===== config.mk =====
export PLATFORM = ihp-sg13g2
export DESIGN_NAME = issuequeue_int
export DESIGN_NICKNAME = d
export VERILOG_FILES = /design/src/rtl/issuequeue_int.sv
export SDC_FILE = /design/constraint.sdc
export NUM_CORES = 1
export LEC_CHECK = 0
export ABC_AREA = 1
export BUFFER_PORTS_ARGS = -buffer_cell sg13g2_buf_2
export CAP_MARGIN = 20
export CORE_MARGIN = 24
export CORE_UTILIZATION = 27
export DETAILED_ROUTE_END_ITERATION = 7
export GPL_TIMING_DRIVEN = 0
export HOLD_SLACK_MARGIN = 0.05
export SYNTH_ARGS = -nofsm -noshare
export SYNTH_HDL_FRONTEND = slang
export SYNTH_SLANG_ARGS = --single-unit

===== constraint.sdc =====
create_clock -name clk -period 2.33 [get_ports clk]
set_input_delay 0.233 -clock clk [delete_from_list [all_inputs] [get_ports clk]]
set_output_delay 0.233 -clock clk [all_outputs]
set_load 0.01 [all_outputs]

===== src/rtl/issuequeue_int.sv =====
// issuequeue_int -- integer-class issue queue.
//
// Holds dispatched integer/branch ops in a collapsing, age-ordered array
// (entry 0 is oldest, valid entries contiguous from 0). Pending source
// operands snoop the CDB and capture the broadcast value on a tag match.
// The oldest entry with both operands ready is presented to the issue unit
// and is removed when the issue unit grants it.
//
// Optional feature macro: ISSUEQ_WAKEUP_BYPASS_EN
//   defined   -> a same-cycle CDB match counts as ready for select, and the
//                payload forwards cdb_out for that operand.
//   undefined -> select uses registered ready bits only (1-cycle wakeup).
//
// Ports:
//   clk, reset                  clock / synchronous active-high reset
//   dispatch_*                  new entry from dispatch/rename
//   issuequeue_full             all DEPTH entries occupied (registered)
//   issuequeue_count            occupied entries
//   cdb_valid/cdb_tagout/cdb_out  CDB broadcast
//   ready_int                   an entry with both operands ready is presented
//   issue_int                   grant; consumes the presented entry
//   opcode/rsdata/rtdata/rdtag  presented payload (0 while ready_int=0)
module issuequeue_int #(
  parameter int DEPTH = 4,
  parameter int TAGW  = 6,
  parameter int DATAW = 32
) (
  input  logic                         clk,
  input  logic                         reset,
  input  logic                         dispatch_en,
  input  logic [3:0]                   dispatch_opcode,
  input  logic [DATAW-1:0]             dispatch_rsdata,
  input  logic [TAGW-1:0]              dispatch_rstag,
  input  logic                         dispatch_rsvalid,
  input  logic [DATAW-1:0]             dispatch_rtdata,
  input  logic [TAGW-1:0]              dispatch_rttag,
  input  logic                         dispatch_rtvalid,
  input  logic [TAGW-1:0]              dispatch_rdtag,
  output logic                         issuequeue_full,
  input  logic                         cdb_valid,
  input  logic [TAGW-1:0]              cdb_tagout,
  input  logic [DATAW-1:0]             cdb_out,
  output logic                         ready_int,
  input  logic                         issue_int,
  output logic [3:0]                   opcode,
  output logic [DATAW-1:0]             rsdata,
  output logic [DATAW-1:0]             rtdata,
  output logic [TAGW-1:0]              rdtag,
  output logic [$clog2(DEPTH+1)-1:0]   issuequeue_count
);

  localparam int CW = $clog2(DEPTH + 1);
  localparam int IW = $clog2(DEPTH);

  // Registered entry state
  logic [DEPTH-1:0] vld, rs_rdy, rt_rdy;
  logic [3:0]       op_q   [DEPTH];
  logic [TAGW-1:0]  rd_q   [DEPTH];
  logic [TAGW-1:0]  rs_tag [DEPTH];
  logic [TAGW-1:0]  rt_tag [DEPTH];
  logic [DATAW-1:0] rs_dat [DEPTH];
  logic [DATAW-1:0] rt_dat [DEPTH];
  logic [CW-1:0]    count;
  logic             full;

  // Entry state after this cycle's wakeup; one extra all-zero slot so the
  // collapse shift of the top entry reads an empty entry.
  logic             w_vld    [DEPTH+1];
  logic             w_rs_rdy [DEPTH+1];
  logic             w_rt_rdy [DEPTH+1];
  logic [3:0]       w_op     [DEPTH+1];
  logic [TAGW-1:0]  w_rd     [DEPTH+1];
  logic [TAGW-1:0]  w_rs_tag [DEPTH+1];
  logic [TAGW-1:0]  w_rt_tag [DEPTH+1];
  logic [DATAW-1:0] w_rs_dat [DEPTH+1];
  logic [DATAW-1:0] w_rt_dat [DEPTH+1];

  logic [DEPTH-1:0] rs_hit, rt_hit, eff_rs, eff_rt;
  logic [IW-1:0]    sel;
  logic             found, grant, accept;
  logic [CW-1:0]    wr_idx, count_nxt;
  logic             d_rs_hit, d_rt_hit;

  logic             n_vld    [DEPTH];
  logic             n_rs_rdy [DEPTH];
  logic             n_rt_rdy [DEPTH];
  logic [3:0]       n_op     [DEPTH];
  logic [TAGW-1:0]  n_rd     [DEPTH];
  logic [TAGW-1:0]  n_rs_tag [DEPTH];
  logic [TAGW-1:0]  n_rt_tag [DEPTH];
  logic [DATAW-1:0] n_rs_dat [DEPTH];
  logic [DATAW-1:0] n_rt_dat [DEPTH];

  // CDB snoop and wakeup
  always_comb begin
    for (int i = 0; i < DEPTH; i++) begin
      rs_hit[i] = vld[i] & ~rs_rdy[i] & cdb_valid & (rs_tag[i] == cdb_tagout);
      rt_hit[i] = vld[i] & ~rt_rdy[i] & cdb_valid & (rt_tag[i] == cdb_tagout);
`ifdef ISSUEQ_WAKEUP_BYPASS_EN
      eff_rs[i] = rs_rdy[i] | rs_hit[i];
      eff_rt[i] = rt_rdy[i] | rt_hit[i];
`else
      eff_rs[i] = rs_rdy[i];
      eff_rt[i] = rt_rdy[i];
`endif
      w_vld[i]    = vld[i];
      w_rs_rdy[i] = rs_rdy[i] | rs_hit[i];
      w_rt_rdy[i] = rt_rdy[i] | rt_hit[i];
      w_op[i]     = op_q[i];
      w_rd[i]     = rd_q[i];
      w_rs_tag[i] = rs_tag[i];
      w_rt_tag[i] = rt_tag[i];
      w_rs_dat[i] = rs_hit[i] ? cdb_out : rs_dat[i];
      w_rt_dat[i] = rt_hit[i] ? cdb_out : rt_dat[i];
    end
    w_vld[DEPTH]    = 1'b0;
    w_rs_rdy[DEPTH] = 1'b0;
    w_rt_rdy[DEPTH] = 1'b0;
    w_op[DEPTH]     = '0;
    w_rd[DEPTH]     = '0;
    w_rs_tag[DEPTH] = '0;
    w_rt_tag[DEPTH] = '0;
    w_rs_dat[DEPTH] = '0;
    w_rt_dat[DEPTH] = '0;
  end

  // Select: lowest-index (oldest) valid entry with both operands ready
  always_comb begin
    sel   = '0;
    found = 1'b0;
    for (int i = DEPTH - 1; i >= 0; i--) begin
      if (vld[i] && eff_rs[i] && eff_rt[i]) begin
        sel   = IW'(i);
        found = 1'b1;
      end
    end
  end

  always_comb begin
    ready_int = found;
    opcode    = '0;
    rsdata    = '0;
    rtdata    = '0;
    rdtag     = '0;
    if (found) begin
      opcode = op_q[sel];
      rdtag  = rd_q[sel];
`ifdef ISSUEQ_WAKEUP_BYPASS_EN
      rsdata = rs_hit[sel] ? cdb_out : rs_dat[sel];
      rtdata = rt_hit[sel] ? cdb_out : rt_dat[sel];
`else
      rsdata = rs_dat[sel];
      rtdata = rt_dat[sel];
`endif
    end
  end

  assign grant     = issue_int & found;
  assign accept    = dispatch_en & ~full;
  // A same-cycle grant collapses one entry, so the write slot moves down.
  assign wr_idx    = count - CW'(grant);
  assign count_nxt = count + CW'(accept) - CW'(grant);
  assign d_rs_hit  = ~dispatch_rsvalid & cdb_valid & (dispatch_rstag == cdb_tagout);
  assign d_rt_hit  = ~dispatch_rtvalid & cdb_valid & (dispatch_rttag == cdb_tagout);

  // Collapse on grant, then insert the dispatched entry
  always_comb begin
    for (int i = 0; i < DEPTH; i++) begin
      logic [CW-1:0] src;
      src = (grant && (i >= int'(sel))) ? CW'(i + 1) : CW'(i);
      n_vld[i]    = w_vld[src];
      n_rs_rdy[i] = w_rs_rdy[src];
      n_rt_rdy[i] = w_rt_rdy[src];
      n_op[i]     = w_op[src];
      n_rd[i]     = w_rd[src];
      n_rs_tag[i] = w_rs_tag[src];
      n_rt_tag[i] = w_rt_tag[src];
      n_rs_dat[i] = w_rs_dat[src];
      n_rt_dat[i] = w_rt_dat[src];
      if (accept && (CW'(i) == wr_idx)) begin
        n_vld[i]    = 1'b1;
        n_rs_rdy[i] = dispatch_rsvalid | d_rs_hit;
        n_rt_rdy[i] = dispatch_rtvalid | d_rt_hit;
        n_op[i]     = dispatch_opcode;
        n_rd[i]     = dispatch_rdtag;
        n_rs_tag[i] = dispatch_rstag;
        n_rt_tag[i] = dispatch_rttag;
        n_rs_dat[i] = d_rs_hit ? cdb_out : dispatch_rsdata;
        n_rt_dat[i] = d_rt_hit ? cdb_out : dispatch_rtdata;
      end
    end
  end

  // State update: control with reset, payload without
  always_ff @(posedge clk) begin
    if (reset) begin
      vld    <= '0;
      rs_rdy <= '0;
      rt_rdy <= '0;
      count  <= '0;
      full   <= 1'b0;
    end else begin
      for (int i = 0; i < DEPTH; i++) begin
        vld[i]    <= n_vld[i];
        rs_rdy[i] <= n_rs_rdy[i];
        rt_rdy[i] <= n_rt_rdy[i];
      end
      count <= count_nxt;
      full  <= (count_nxt == CW'(DEPTH));
    end
  end

  always_ff @(posedge clk) begin
    for (int i = 0; i < DEPTH; i++) begin
      op_q[i]   <= n_op[i];
      rd_q[i]   <= n_rd[i];
      rs_tag[i] <= n_rs_tag[i];
      rt_tag[i] <= n_rt_tag[i];
      rs_dat[i] <= n_rs_dat[i];
      rt_dat[i] <= n_rt_dat[i];
    end
  end

  assign issuequeue_full  = full;
  assign issuequeue_count = count;

endmodule


==> impl_metrics.ini <==
[cts]
clkTransAtPathRegs_ns = 0.03
h-tree-depth = 3
cts_tree = done
cts_buffers = 54
cts.sink_count = 360
clock_latency_ns = 0.29
root_buffer = buf_16
clockBufferDepth = 3
cts_hold_buffers = 0

[detailed_routing]
vias = 27200
drt-pass1-iter-count = 5
wl_per_cell_um = 38.4
ant_nets = 0
routed_wl_um = 170000
drc_errors = 0
vias_per_cell = 6.12
drt_iter0_drc = 2132

[sta]
tns_ns = 0
worstMarginPinSlew_ns = 0.420
final-hold-violation-count = 0
rsz0062_at_grt = true
worst_slack_ns = 0.0793
fin_skew_ns = 0.00783
period_share_pct = 96.6
timing.fmax_mhz = 444
maxSlewHeadroom_pct = 83.3
holdWs_ns = 0.110
setup_viol = 0
slew_viol_final = 0
fin_crit_ns = 2.25
drv_fanout = 0

[worst_setup_path]
critPathMaxFanout = 8
cp.depth = 16
criticalPathCategory = input port to register
path_buf_inv = 9
critPathSlowestCell = buf_1
slowest_delay_ns = 0.27
r2r_start = vld[1]$_SDFF_PP0_
crit_chain = buf_2, buf_4, buf_1, xor2_1, nor4_1, nand2_1, buf_2, inv_1, buf_4, buf_1, buf_2, buf_2, nand2_1, o21ai_1, nand2_1, nand3_1
cp_top_family = buffers and inverters
crit_path_end_kind = register
r2r-end = rs_dat[2][25]$_DFF_P_
crit_top_cell = buf_2
rr_worst_depth = 12
reg2reg_slack_ns = 0.09
cp.required_ns = 2.49
start_kind = input port
arrival_ns = 2.41

[cells_and_area]
fill_cells = 11400
multiInputGateArea_mm2 = 0.0229
layout_commonest_cell = nand2_1
fin_nets = 4567
drive_above_1_share_pct = 13.9
utilization_pct = 32.8
mostFrequentLayoutCells = nand2_1 (919), o21ai_1 (400), buf_1 (369), tiehi (360), dfrbpq_1 (355)
antennaDiodeCount = 0
register_area_mm2 = 0.0176
syn_to_final_growth_pct = 20.3

[logic_synthesis]
yosys-top-cells-area = dfrbpq_1 (39%), nand2_1 (15%), o21ai_1 (7.9%), nand3_1 (6.7%), a21oi_1 (6.2%)
synth-seq-cells = 360
postSynthCellCount = 3597
synth_top_cell_by_area = dfrbpq_1
synth_top_area_share_pct = 38.6
synth_seq_area_share_pct = 38.6
avgSynthCellArea_um2 = 12.7
synth_area_mm2 = 0.0457
yosysWarnings = 1
synth.distinct_cells = 33

[floorplan]
start_util_pct = 27.2
rows = 108
die_height_um = 459
core_region_area_mm2 = 0.168
tap-cell-count = 0
fp.dieArea_mm2 = 0.211
io_pins = 210
die_x_um = 459

[job]
cap_violations = 0

[pwr]
p_leak_nw = 7290
peakVddDrop_uv = 11000
power.density_mw_per_mm2 = 437

[place]
hpwl_um = 142000
dp_slack_ns = -0.617
io_buffer_count = 161
gp_congestion = 0.524

[global_routing]
grt_pass1_wl_um = 230000
grt_antenna_before_repair = 5
grt_pass1_vias = 25900
grt_usage_pct = 10.1
grt_overflow = 0
grt_start_max_net_pins = 9

[min_path]
min_to = eff_rt[1]$_SDFF_PP0_
min_from = reset
min-delay-path-class = input port to register
holdPathStages = 2

[run_status]
status = finished clean
## what timing repair did
item / CTS / global route
endpoints found under the setup margin: 363 / 272
pin swaps: 14 / 22
setup buffers: 4 / 4
resized for setup: 126 / 48
## cell type report
cell class / count / share of cell area (%)
Multi-Input combinational cell: 2628 / 41.7
Tie cell: 360 / 4.76
Inverter: 260 / 2.66
Buffer: 348 / 7.24
Sequential cell: 360 / 32.1
Timing Repair Buffer: 424 / 6.86
Clock buffer: 57 / 4.71
## worst max-delay path by stage
stage                          from                     to
2_1_floorplan     vld[3]$_SDFF_PP0_  rt_dat[3][10]$_DFF_P_
3_3_place_gp   eff_rs[0]$_SDFF_PP0_              rtdata[5]
3_5_place_dp   eff_rt[0]$_SDFF_PP0_  rs_dat[3][13]$_DFF_P_
5_1_grt           vld[1]$_SDFF_PP0_             rtdata[23]
6_report              cdb_tagout[5]  rs_dat[0][27]$_DFF_P_
4_1_cts        eff_rs[0]$_SDFF_PP0_             rtdata[24]
## cell families (layout without fill, tap and decap cells)
group | count (synthesis) | count (layout) | synth area share [%]
AO/OA/AOI/OAI | 754 | 754 | 15.5
XOR/XNOR | 58 | 58 | 1.84
AND/OR/NAND/NOR | 1784 | 1784 | 31.1
flip-flops | 360 | 360 | 38.6
other | 1 | 360 | 0.0159
multiplexers | 32 | 32 | 1.27
buffers and inverters | 608 | 1089 | 11.7
## layer usage
metal	up-vias	routed length, µm	global-route usage (%)
Metal1	13100	-	-
Metal2	12500	71900	21.4
Metal3	1496	83900	18.4
Metal4	85	13000	0.801
Metal5	-	1560	0.193
## per-stage QoR
| stage | total power [mW] | instances | cell area [µm²] |
|---|---|---|---|
| final | 24.0 | 4437 | 54900 |
| after floorplan | 16.7 | 3956 | 48300 |
| after CTS | 23.8 | 4433 | 54700 |
| after global routing | 24.9 | 4437 | 54900 |
| after detailed placement | 18.2 | 4372 | 51600 |
| after global placement | 17.9 | 4117 | 49800 |
## synthesized netlist by cell type
cell and number:
nand3_1 336, inv_16 1, a221oi_1 1, mux2_1 32, buf_8 36, xnor2_1 17, tiehi 1, nand2_1 921
buf_2 64, a21oi_2 39, nor3_1 9, xor2_1 41, inv_4 2, buf_4 53, nor2b_2 1, nor4_1 8
o21ai_1 400, dfrbpq_1 360, buf_1 188, a21oi_1 313, inv_2 2, nand2b_1 141, buf_16 7, nand4_1 2
nor2_2 8, nor4_2 1, nand2_2 62, inv_1 255, a22oi_1 1, nor2b_1 36, nand3b_1 2, nor2_1 255
and2_1 2
## sequential cells by signal, indices dropped and copies added, names as in the netlist, 3 cells and up
signal            cells
rt_tag               24
op_q                 16
vld                   4
eff_rt                4
rd_q                 24
rs_dat              128
eff_rs                4
issuequeue_count      3
rt_dat              128
rs_tag               24
## where the power goes
group / switching (mW) / total, mW / internal [mW]
Sequential: 0.804 / 12.7 / 11.9
Combinational: 3.24 / 5.63 / 2.39
Clock: 2.09 / 5.66 / 3.56
Total: 6.13 / 24.0 / 17.9
No activity file was read; power rests on OpenSTA's default activity.
